**config.mk**
```make
export PLATFORM = asap7
export DESIGN_NAME = div_iter
export DESIGN_NICKNAME = d
export VERILOG_FILES = /design/src/rtl/div_iter_pkg.sv /design/src/rtl/div_iter_step.sv /design/src/rtl/div_iter.sv
export SDC_FILE = /design/constraint.sdc
export NUM_CORES = 1
export LEC_CHECK = 0
export BUFFER_PORTS_ARGS = -buffer_cell BUFx4_ASAP7_75t_R
export CAP_MARGIN = 20
export CORE_MARGIN = 1.2
export CORE_UTILIZATION = 61
export CORNER = TC
export CTS_CLUSTER_SIZE = 28
export DETAILED_ROUTE_END_ITERATION = 7
export GPL_ROUTABILITY_DRIVEN = 0
export GPL_TIMING_DRIVEN = 1
export HOLD_SLACK_MARGIN = 3.0
export PLACE_DENSITY = 0.91
export SYNTH_ARGS = -nofsm -noshare
export SYNTH_HDL_FRONTEND = slang
export SYNTH_HIERARCHICAL = 1
export SYNTH_MINIMUM_KEEP_SIZE = 0
export SYNTH_SLANG_ARGS = --single-unit
```
**constraint.sdc**
```tcl
# times in ps, capacitances in fF
create_clock -name clk -period 785 [get_ports clk]
set_clock_uncertainty 5 [all_clocks]
set_input_delay 196.25 -clock clk [delete_from_list [all_inputs] [get_ports clk]]
set_output_delay 196.25 -clock clk [all_outputs]
set_load 1 [all_outputs]
```
**src/rtl/div_iter_pkg.sv**
```systemverilog
// Shared CPU definitions: divider FSM encoding, divider iteration count,
// exception-type codes and a small two's-complement helper.
package div_iter_pkg;

    // Number of restoring iterations; equals the operand width.
    localparam int DIV_CYCLES_DEF = 32;

    // Divider FSM encoding (2 bits).
    typedef enum logic [1:0] {
        DIV_IDLE   = 2'd0,
        DIV_BYZERO = 2'd1,
        DIV_ON     = 2'd2,
        DIV_END    = 2'd3
    } div_state_e;

    // Exception-type codes used by the CPU's exception logic.
    localparam logic [4:0] EXC_INT  = 5'd0;
    localparam logic [4:0] EXC_ADEL = 5'd4;
    localparam logic [4:0] EXC_ADES = 5'd5;
    localparam logic [4:0] EXC_SYS  = 5'd8;
    localparam logic [4:0] EXC_BP   = 5'd9;
    localparam logic [4:0] EXC_RI   = 5'd10;
    localparam logic [4:0] EXC_OV   = 5'd12;

    // Two's-complement negate when neg is set; wraps at 32 bits, so
    // 0x80000000 maps to itself.
    function automatic logic [31:0] cond_neg(input logic [31:0] v, input logic neg);
        return neg ? (~v + 32'd1) : v;
    endfunction

endpackage

```
**src/rtl/div_iter_step.sv**
```systemverilog
// One restoring-division iteration: shift the partial remainder left, bring
// in the next dividend bit, subtract the divisor when it fits.
module div_step (
    input  logic [31:0] rem_in,
    input  logic        dividend_msb,
    input  logic [31:0] divisor,
    output logic [31:0] rem_out,
    output logic        quot_bit
);

    logic [32:0] shifted;

    // Compare the 33-bit shifted remainder against the divisor. The true
    // difference always fits in 32 bits because rem_in < divisor, so the
    // subtraction is done modulo 2^32.
    always_comb begin
        shifted  = {rem_in, dividend_msb};
        quot_bit = (shifted >= {1'b0, divisor});
        rem_out  = quot_bit ? (shifted[31:0] - divisor) : shifted[31:0];
    end

endmodule

```
**src/rtl/div_iter.sv**
```systemverilog
// Iterative 32-bit signed/unsigned divider. Magnitudes are divided with a
// restoring algorithm one bit per cycle; signs are fixed up on the way out.
// result = {remainder, quotient}.
module div_iter
    import div_iter_pkg::*;
#(
    parameter int DIV_CYCLES = DIV_CYCLES_DEF
) (
    input  logic        clk,
    input  logic        rst,
    input  logic        signed_div,
    input  logic        start,
    input  logic        annul,
    input  logic [31:0] opdata1,
    input  logic [31:0] opdata2,
    output logic        stall_div,
    output logic [63:0] result,
    output logic        ready
);

    localparam int              CNT_W    = $clog2(DIV_CYCLES);
    localparam logic [CNT_W-1:0] LAST_CNT = CNT_W'(DIV_CYCLES - 1);

    div_state_e       state_q, state_d;
    logic [CNT_W-1:0] cnt_q, cnt_d;
    logic [31:0]      dividend_q, dividend_d;
    logic [31:0]      divisor_q, divisor_d;
    logic [31:0]      rem_q, rem_d;
    logic             neg_quot_q, neg_quot_d;
    logic             neg_rem_q, neg_rem_d;
    logic [63:0]      result_q, result_d;
    logic             ready_q, ready_d;

    logic [31:0]      step_rem;
    logic             step_bit;
    logic [31:0]      quot_next;
    logic             abandon;

    div_step u_step (
        .rem_in       (rem_q),
        .dividend_msb (dividend_q[31]),
        .divisor      (divisor_q),
        .rem_out      (step_rem),
        .quot_bit     (step_bit)
    );

    // The pipeline stays stalled while the divide is outstanding, released in
    // the cycle the result is presented or when the instruction is flushed.
    assign stall_div = start & ~ready_q & ~annul;
    assign result    = result_q;
    assign ready     = ready_q;

    // Next-state and datapath logic. The dividend register doubles as the
    // quotient shift register. A flush (annul, or start dropping while busy)
    // overrides everything and returns to IDLE without a ready pulse.
    always_comb begin
        state_d    = state_q;
        cnt_d      = cnt_q;
        dividend_d = dividend_q;
        divisor_d  = divisor_q;
        rem_d      = rem_q;
        neg_quot_d = neg_quot_q;
        neg_rem_d  = neg_rem_q;
        result_d   = result_q;
        ready_d    = 1'b0;
        quot_next  = {dividend_q[30:0], step_bit};

        case (state_q)
            DIV_IDLE: begin
                if (start && !annul) begin
                    rem_d = 32'd0;
                    cnt_d = '0;
                    if (opdata2 == 32'd0) begin
                        state_d    = DIV_BYZERO;
                        dividend_d = 32'd0;
                        divisor_d  = 32'd0;
                        neg_quot_d = 1'b0;
                        neg_rem_d  = 1'b0;
                    end else begin
                        state_d    = DIV_ON;
                        dividend_d = cond_neg(opdata1, signed_div & opdata1[31]);
                        divisor_d  = cond_neg(opdata2, signed_div & opdata2[31]);
                        neg_quot_d = signed_div & (opdata1[31] ^ opdata2[31]);
                        neg_rem_d  = signed_div & opdata1[31];
                    end
                end
            end
            DIV_ON: begin
                dividend_d = quot_next;
                rem_d      = step_rem;
                cnt_d      = cnt_q + CNT_W'(1);
                if (cnt_q == LAST_CNT) begin
                    state_d  = DIV_END;
                    ready_d  = 1'b1;
                    result_d = {cond_neg(step_rem, neg_rem_q),
                                cond_neg(quot_next, neg_quot_q)};
                end
            end
            DIV_BYZERO: begin
                state_d  = DIV_END;
                ready_d  = 1'b1;
                result_d = 64'd0;
            end
            DIV_END: begin
                state_d = DIV_IDLE;
            end
            default: begin
                state_d = DIV_IDLE;
            end
        endcase

        abandon = annul || (!start && (state_q == DIV_ON || state_q == DIV_BYZERO));
        if (abandon) begin
            state_d  = DIV_IDLE;
            ready_d  = 1'b0;
            result_d = result_q;
        end
    end

    // State and datapath registers with synchronous reset.
    always_ff @(posedge clk) begin
        if (rst) begin
            state_q    <= DIV_IDLE;
            cnt_q      <= '0;
            dividend_q <= 32'd0;
            divisor_q  <= 32'd0;
            rem_q      <= 32'd0;
            neg_quot_q <= 1'b0;
            neg_rem_q  <= 1'b0;
            result_q   <= 64'd0;
            ready_q    <= 1'b0;
        end else begin
            state_q    <= state_d;
            cnt_q      <= cnt_d;
            dividend_q <= dividend_d;
            divisor_q  <= divisor_d;
            rem_q      <= rem_d;
            neg_quot_q <= neg_quot_d;
            neg_rem_q  <= neg_rem_d;
            result_q   <= result_d;
            ready_q    <= ready_d;
        end
    end

endmodule

```
## Word level (Yosys, flattened, before mapping)

Cells that the tools add are included.

- Logic and storage cells: 73
- Output and inout bits: 66
- Bits in registers: 170
- Bits of input ports: 69

- Muxes and demuxes: 23
- Reductions and logical operators: 15
- Order comparisons: 1
- Add/subtract/negate cells: 6
- Bitwise operators: 13
- Eq/ne operators: 6

Operators by type and width:

| operator | number |
|---|---|
| 32-bit 2-to-1 mux | 9 |
| 32-bit by 1-bit adder with 32-bit output, second input constant | 4 |
| 32-bit NOT | 4 |
| 32-bit case mux with 2 select lines | 2 |
| 64-bit case mux with 2 select lines | 1 |
| 64-bit 2-to-1 mux | 1 |
| 33-bit by 32-bit greater-or-equal comparator with 1-bit output | 1 |
| 32-bit logical NOT | 1 |
| 32-bit subtractor | 1 |
| 5-bit case mux with 2 select lines | 1 |
| 2-bit case mux with 4 select lines | 1 |
| 2-bit 2-to-1 mux | 3 |
| 2-bit AND reduction | 3 |
| 5-bit by 1-bit adder with 5-bit output, second input constant | 1 |
| 1-bit bitwise AND | 5 |
| 5-bit equality test, second input constant | 1 |
| 5-bit 2-to-1 mux | 1 |
| 2-bit equality test, second input constant | 2 |
| 2-bit != test, second input constant | 2 |
| 2-bit nonzero test | 2 |
| 1-bit 2-to-1 mux | 3 |
| 1-bit NOT | 3 |
| 3-bit AND reduction | 1 |
| 2-bit by 1-bit equality test with 1-bit output, second input constant | 1 |
| 7 further kinds | 10 |

## Logic depth before layout (Yosys ltp)

Gate-level depths: netlist of run 1.

- Depth after elaboration: 7
- Gate-level depth with buffers: 20
- Depth with buffers taken out: 18

## Cells and area by module

Netlist of run 1, hierarchy kept.

Modules (own cells, without submodules):

| module | instances | seq. area each (um2) | area each (um2) | cells an instance |
|---|---|---|---|---|
| div_iter | 1 | 49.572 | 148.410 | 1149 |
| div_step | 1 | 0.000 | 47.691 | 444 |

## Worst setup path before layout of run 1

OpenSTA, ideal clock, no wires.

- Path type: register to register
- Start point: register rem_q[1]
- End point: register result_q[62] (netlist: result[62])
- Data required time: 759.9 ps
- Setup time: 20.1 ps
- Stages on the path, launching flop included: 20
- Data arrival time: 611.2 ps
- Path slack: 148.8 ps
- Buffers on the path: 2
- Period minus slack after synthesis: 636.2 ps
- Cell sequence: DFFHQNx1 INVx1 INVx1 AO221x1 AO222x2 AND2x2 OAI21x1 AO211x2 AOI21x1 INVx2 BUFx3 AND2x2 XNOR2x2 OR5x1 OR5x1 BUFx3 NOR3x2 OA211x2 XOR2x2 OAI22x1

- Longest elaborated chain between the ends: 7
- Elaborated cells between the ends (all ways): 8
- Those cells by class: add/sub: 2; order compare: 1; mux: 4; bitwise: 1

RTL lines:

| item | RTL line | text |
|---|---|---|
| from (decl) | div_iter.sv:28 | `logic [31:0] rem_q, rem_d;` |
| from (signal assigned) | div_iter.sv:137 | `rem_q <= rem_d;` |
| 33-bit by 32-bit greater-or-equal comparator with 1-bit output | div_iter_step.sv:18 | `quot_bit = (shifted >= {1'b0, divisor});` |
| 32-bit 2-to-1 mux | div_iter_step.sv:19 | `rem_out = quot_bit ? (shifted[31:0] - divisor) : shifted[31:0];` |
| via step_rem[0] | div_iter.sv:34 | `logic [31:0] step_rem;` |
| 32-bit NOT | div_iter_pkg.sv:28 | `return neg ? (~v + 32'd1) : v;` |
| 32-bit by 1-bit adder with 32-bit output | div_iter_pkg.sv:28 |  |
| 32-bit 2-to-1 mux | div_iter_pkg.sv:28 |  |
| 64-bit 2-to-1 mux | div_iter.sv:92 | `if (cnt_q == LAST_CNT) begin` |
| 64-bit case mux with 2 select lines | div_iter.sv:68 | `case (state_q)` |
| to (signal assigned) | div_iter.sv:140 | `result_q <= result_d;` |
| to (decl) | div_iter.sv:31 | `logic [63:0] result_q, result_d;` |

The timed path passes the listed nets, and every way through them passes these cells. The select of a mux whose other input is x is not followed.
A chain may end at the register's enable or synchronous reset.

## Final worst setup path of run 1

- Start point: register divisor_q[11]
- End point: register result_q[62] (netlist: result[62])

- Longest elaborated chain between the ends: 7
- Elaborated cells between the ends (all ways): 8
- Those cells by class: add/sub: 2; order compare: 1; mux: 4; bitwise: 1

RTL lines:

| item | RTL line | text |
|---|---|---|
| from (decl) | div_iter.sv:27 | `logic [31:0] divisor_q, divisor_d;` |
| from (signal assigned) | div_iter.sv:136 | `divisor_q <= divisor_d;` |
| 33-bit by 32-bit greater-or-equal comparator with 1-bit output | div_iter_step.sv:18 |  |
| via step_bit | div_iter.sv:35 | `logic step_bit;` |
| 32-bit 2-to-1 mux | div_iter_step.sv:19 |  |
| via step_rem[1] | div_iter.sv:34 |  |
| 32-bit NOT | div_iter_pkg.sv:28 |  |
| 32-bit by 1-bit adder with 32-bit output | div_iter_pkg.sv:28 |  |
| 32-bit 2-to-1 mux | div_iter_pkg.sv:28 |  |
| 64-bit 2-to-1 mux | div_iter.sv:92 |  |
| 64-bit case mux with 2 select lines | div_iter.sv:68 |  |

The timed path passes the listed nets, and every way through them passes these cells. The select of a mux whose other input is x is not followed.

==> results of run 1 <==
[worst paths after layout]
| check | to | depth (start not counted) |
|---|---|---|
| worst min register to register | result[59] | 1 |
| worst min-delay path | result[59] | 1 |
| worst max-delay path | result[62] | 17 |
| worst max register to register | result[62] | 17 |
[critical path, cell delays in order (launching register included)]
cell      delay, ps
DFFHQNx1         58
INVx1            27
INVx1            30
AND2x2           30
MAJx2            30
AO21x1           29
AO221x1          39
AO211x2          33
AOI21x1          18
INVx2            21
BUFx6f           36
AO21x1           40
OR5x1            63
OR5x1            84
NOR3x2           35
OA211x2          35
XOR2x2           29
OAI22x1          13
[power by group]
part / switching, mW / internal, mW / total (mW)
clock network: 0.116 / 0.153 / 0.269
registers: 0.0114 / 0.267 / 0.279
logic: 0.133 / 0.133 / 0.266
[synth_stat cells (45+ instances only)]
master and count:
AO32x1 50, XNOR2x2 147, DFFHQNx1 170, BUFx2 76
OA21x2 72, OA211x2 45, AO21x1 124, OAI22x1 47
OR3x1 56, NAND2x1 56, AND2x2 139, INVx1 205
[per-stage QoR]
stage | total power, mW | worst slack [ps] | utilization, % | instances | area, sq um
6_report | 0.814 | 103 | 68.5 | 1809 | 215
5_1_grt | 0.830 | 91.2 | 68.5 | 1809 | 215
4_1_cts | 0.811 | 114 | 68.5 | 1809 | 215
3_5_place_dp | 0.550 | 122 | 66.2 | 1777 | 208
3_3_place_gp | 0.546 | 134 | 66.2 | 1777 | 208
2_1_floorplan | 0.515 | 149 | - | 1593 | 196
[layer usage]
metal  global-route usage, %  up-vias  share of wire, %
M5                      2.96        2               3.1
M4                      3.20      142                13
M3                      26.5     1228                50
M6                         0        2                 0
M1                         -     5707                 -
M7                         0        -                 0
M2                      28.7     8144                33
[logic make-up (layout without fill, tap and decap cells)]
family,Yosys count,after routing,synth area share [%]
xor gates and xnor gates,193,193,15.9
DFF,170,170,25.3
adders and majority gates,29,29,1.98
buffers and inverters,297,383,8.13
and+or+nand+nor,449,449,21.2
AOI/OAI and AO/OA,455,455,27.5
[sequential cells by signal, indices dropped and copies added (netlist names)]
signal      flops
rem_q          32
cnt_q           5
state_q         2
ready           1
dividend_q     32
result         64
neg_quot_q      1
divisor_q      32
neg_rem_q       1
[layout make-up]
type | count | area [sq um] | share of cell area, %
Multi-Input combinational cell | 1126 | 131 | 60.8
Sequential cell | 170 | 49.6 | 23.1
Timing Repair Buffer | 143 | 14.6 | 6.78
Inverter | 208 | 9.16 | 4.26
Clock buffer | 23 | 5.29 | 2.46
Tap cell | 130 | 3.79 | 1.76
Clock inverter | 9 | 1.98 | 0.922
==> flow_summary.json, run 1 <==
{
  "p_leak_nw": 214,
  "synthTopCellsByArea": "DFFHQNx1 (25%), XNOR2x2 (12%), AND2x2 (6.2%)",
  "hpwl_um": 3390,
  "yosys.area.top_type": "DFFHQNx1",
  "min_from": "result[59]",
  "ys_seq_area_share_pct": 25.3,
  "grt_overflow": 0,
  "wl_per_cell_um": 2.45,
  "fmax_mhz": 1470,
  "irDropWorstVdd_mv": 1.74,
  "ctsResizeCount": 0,
  "clk_pin_slew_ps": 20,
  "maxCapViolCount": 0,
  "max_slew_margin_pct": 21.4,
  "hold_viol": 0,
  "yosysUniqueCellTypes": 41,
  "first_iter_violations": 373,
  "worst-endpoint-arrival_ps": 745,
  "min_path_type": "reg2reg",
  "layout_commonest_cell": "INVx1",
  "start_kind": "register",
  "clock_path_buffers": 2,
  "synthFlopType": "DFFHQNx1",
  "cts_setup_buffers": 0,
  "finalCriticalPeriod_ps": 682,
  "postSynthCellCount": 1593,
  "finalCritPeriodShare_pct": 86.8,
  "path_class": "reg2reg",
  "vias": 15200,
  "initial_core_util_pct": 62.5,
  "grt_max_degree": 53,
  "crit_start": "divisor_q[11]",
  "status": "completed",
  "final_nets": 1736,
  "die_width_um": 20.3,
  "grt_setup_unrepaired": "false",
  "h-tree-depth": 4,
  "fill_cells": 1441,
  "hold_ws_ps": 46.9,
  "synth_top_area_share_pct": 25.3,
  "final_cell_mix": "INVx1 (204), DFFHQNx1 (170), XNOR2x2 (147)",
  "numCtsBuffers": 17,
  "antenna_cells": 0,
  "route.m3.wl_um": 2230,
  "required_ps": 848,
  "cts_tree": "built",
  "tightest_slew_ps": 252,
  "yosysWarnings": 33,
  "end_kind": "register",
  "m2Wirelength_um": 1480,
  "grt_util_all_layers_pct": 12.7,
  "synth.avg_cell_area_sq_um": 0.123,
  "cp_max_fo": 27,
  "numClockSinks": 170,
  "core_sq_um": 314,
  "grt_pass1_wl_um": 6880,
  "drive_gt1_share_pct": 41.9,
  "synth_nets": 1663,
  "root_buffer": "BUFx4",
  "setup_violations": 0,
  "drcViolationCount": 0,
  "via_per_inst": 8.42,
  "synthArstFlopShare_pct": 0,
  "m4_length_um": 577,
  "grt_pass1_vias": 13500,
  "syn-cell-area_sq_um": 196,
  "rrSetupSlack_ps": 103,
  "tns_ps": 0,
  "r2r-start": "divisor_q[11]",
  "rows": 65,
  "drt_first_pass_iters": 5,
  "portBuffers": 134,
  "die_area_sq_um": 413,
  "slew_viol_final": 0,
  "ctsHoldBuffers": 0,
  "drtAntennaViolNets": 0,
  "ys_seq_elements": 170,
  "io_pins": 135,
  "powerDensity_mw_per_mm2": 3790,
  "drt-total-wl_um": 4430,
  "areaGrowthSynthToFinish_pct": 9.63,
  "clk_latency_ps": 89,
  "die_h_um": 20.3
}
No activity file was read; power rests on OpenSTA's default activity.
==> inputs of run 2 (changes only) <==
RECOVER_POWER = 100   (was default)
SYNTH_HIERARCHICAL = default   (was 1)
SYNTH_MINIMUM_KEEP_SIZE = default   (was 0)
==> run 2 against run 1 <==
  * Routed wire length up 3.9%
  * Via count is 2.2% higher
  * Clock power is 3% lower
  * Critical path depth is 5 lower
  * Global-route usage rose by 0.32 points
  * Critical path type is now in2reg
  * Critical endpoint is now dividend_q[9]
  * Largest cell class unchanged
==> flow_summary.json, run 2 <==
{
  "rrSetupSlack_ps": 112,
  "synth_top_area_share_pct": 25.0,
  "irDropWorstVdd_mv": 1.83,
  "synth.avg_cell_area_sq_um": 0.124,
  "synthFlopType": "DFFHQNx1",
  "start_kind": "primary input",
  "die_area_sq_um": 417,
  "rows": 66,
  "ctsResizeCount": 0,
  "p_int_mw": 0.526,
  "end_kind": "register",
  "die_h_um": 20.4,
  "wl_per_cell_um": 2.52,
  "pwr-share-seq_pct": 37.0,
  "antenna_cells": 0,
  "drt_first_pass_iters": 6,
  "ys_seq_elements": 170,
  "final_cell_area_sq_um": 218,
  "clk_pin_slew_ps": 18,
  "yosysWarnings": 1,
  "grt_max_degree": 70,
  "tns_ps": 0,
  "grt_pass1_vias": 13700,
  "crit_start": "opdata2[3]",
  "p_leak_nw": 221,
  "vias": 15600,
  "ys_seq_area_share_pct": 25.0,
  "dpl_cell_area_sq_um": 211,
  "status": "completed",
  "final_cell_mix": "DFFHQNx1 (170), AND2x2 (161), XNOR2x2 (156)",
  "first_iter_violations": 419,
  "drtAntennaViolNets": 0,
  "final_nets": 1748,
  "h-tree-depth": 4,
  "r2r-start": "divisor_q[25]",
  "p_comb_share_pct": 29.2,
  "min_path_type": "reg2reg",
  "min_from": "result[20]",
  "yosysMostFrequentCell": "DFFHQNx1",
  "layout_commonest_cell": "DFFHQNx1",
  "clock_path_buffers": 2,
  "cts_tree": "built",
  "grt_util_all_layers_pct": 13.0,
  "syn-cell-area_sq_um": 198,
  "swShare_pct": 31.6,
  "r2r_end": "result[59]",
  "clk_latency_ps": 90,
  "ctsHoldBuffers": 0,
  "max_slew_margin_pct": 1.83,
  "synth_common_cells": "DFFHQNx1 (170), AND2x2 (161), XNOR2x2 (156)",
  "tightest_slew_ps": 314,
  "numCtsBuffers": 17,
  "hold_viol": 0,
  "initial_core_util_pct": 61.8,
  "numClockSinks": 170,
  "required_ps": 851,
  "root_buffer": "BUFx4",
  "power.share.clock_pct": 33.8,
  "powerDensity_mw_per_mm2": 3530,
  "rr_worst_depth": 15,
  "m2Wirelength_um": 1610,
  "finalCriticalPeriod_ps": 701,
  "via_per_inst": 8.54,
  "portBuffers": 134,
  "core_sq_um": 320,
  "m4_length_um": 709,
  "drcViolationCount": 0,
  "grt_overflow": 0,
  "largest_reg_flops": 64,
  "cts_setup_buffers": 0,
  "drive_gt1_share_pct": 43.4,
  "yosysUniqueCellTypes": 37,
  "route.m3.wl_um": 2140,
  "maxCapViolCount": 0,
  "finalCritPeriodShare_pct": 89.3,
  "drt-total-wl_um": 4600,
  "grt_pass1_wl_um": 7020,
  "p_sw_mw": 0.243,
  "whs_path_depth": 1,
  "hold_end": "result[20]",
  "yosys.area.top_type": "DFFHQNx1",
  "io_pins": 135,
  "worst-endpoint-arrival_ps": 767,
  "areaGrowthSynthToFinish_pct": 10.1,
  "die_width_um": 20.4,
  "hpwl_um": 3550,
  "setup_violations": 0,
  "fmax_mhz": 1430,
  "synthTopCellsByArea": "DFFHQNx1 (25%), XNOR2x2 (13%), AND2x2 (7.1%)",
  "cp_max_fo": 18,
  "finalPower_mw": 0.770,
  "postSynthCellCount": 1598,
  "synthArstFlopShare_pct": 0,
  "path_class": "in2reg",
  "synth_nets": 1668,
  "grt_setup_unrepaired": "false",
  "slew_viol_final": 0
}
## run 2: power groups by stage
| stage | Sequential (mW) | Combinational, mW | Clock, mW |
|---|---|---|---|
| floorplan | 0.289 | 0.192 | 0 |
| detailed placement | 0.294 | 0.221 | 0 |
| global placement | 0.294 | 0.218 | 0 |
| CTS | 0.285 | 0.222 | 0.260 |
| global route | 0.285 | 0.232 | 0.268 |
| finish | 0.285 | 0.225 | 0.260 |
## run 2: critical path: stages
cell	delay, ps
BUFx4	24
OR5x1	59
OR4x1	45
OR5x1	57
OR3x1	43
OR3x1	40
OR3x1	44
OR4x1	52
OR3x1	59
NAND2x1	80
OA21x2	47
AOI211x1	12
## run 2: layout make-up
cell class | count | area [sq um]
tap | 132 | 3.85
fill | 1445 | 102
timing repair buffer | 149 | 14.9
inverter | 137 | 5.99
clock inverter | 12 | 2.96
clock buffer | 20 | 4.68
sequential | 170 | 49.6
multi-input combinational | 1203 | 136
## run 2: stage by stage
step	worst slack, ps	cells	hold WS, ps	util (%)
floorplan	60.5	1598	45.5	-
global placement	16.3	1791	46.8	65.7
detailed placement	10.5	1791	47.3	65.7
CTS	91.8	1823	47.2	68.1
global route	73.4	1823	48.2	68.1
finish	83.7	1823	47.0	68.1
## run 2: logic make-up (layout without fill, tap and decap cells)
family	count (synthesis)	in the layout	synth area share [%]
AO/OA/AOI/OAI	494	494	29.3
buffers and inverters	225	318	6.29
adder cells (fa/ha/maj)	10	10	0.699
AND/OR/NAND/NOR	512	512	23.6
XOR/XNOR	187	187	15.1
flip-flops	170	170	25.0
## run 2: worst max path at each step
stage                          end  slack, ps
finish               dividend_q[9]         84
global route         dividend_q[7]         73
CTS                  dividend_q[9]         92
detailed placement  dividend_q[27]         11
global placement    dividend_q[27]         16
floorplan            divisor_q[25]         60
## run 2: layer usage
metal / track usage (%) / vias to the layer above / part of all wire (%)
M1: - / 5808 / -
M2: 31.0 / 8269 / 35
M3: 25.4 / 1354 / 46
M4: 4.34 / 126 / 15
M5: 2.42 / 8 / 2.6
M6: 0.152 / 2 / 0.35
M7: 0.0272 / - / 0.022
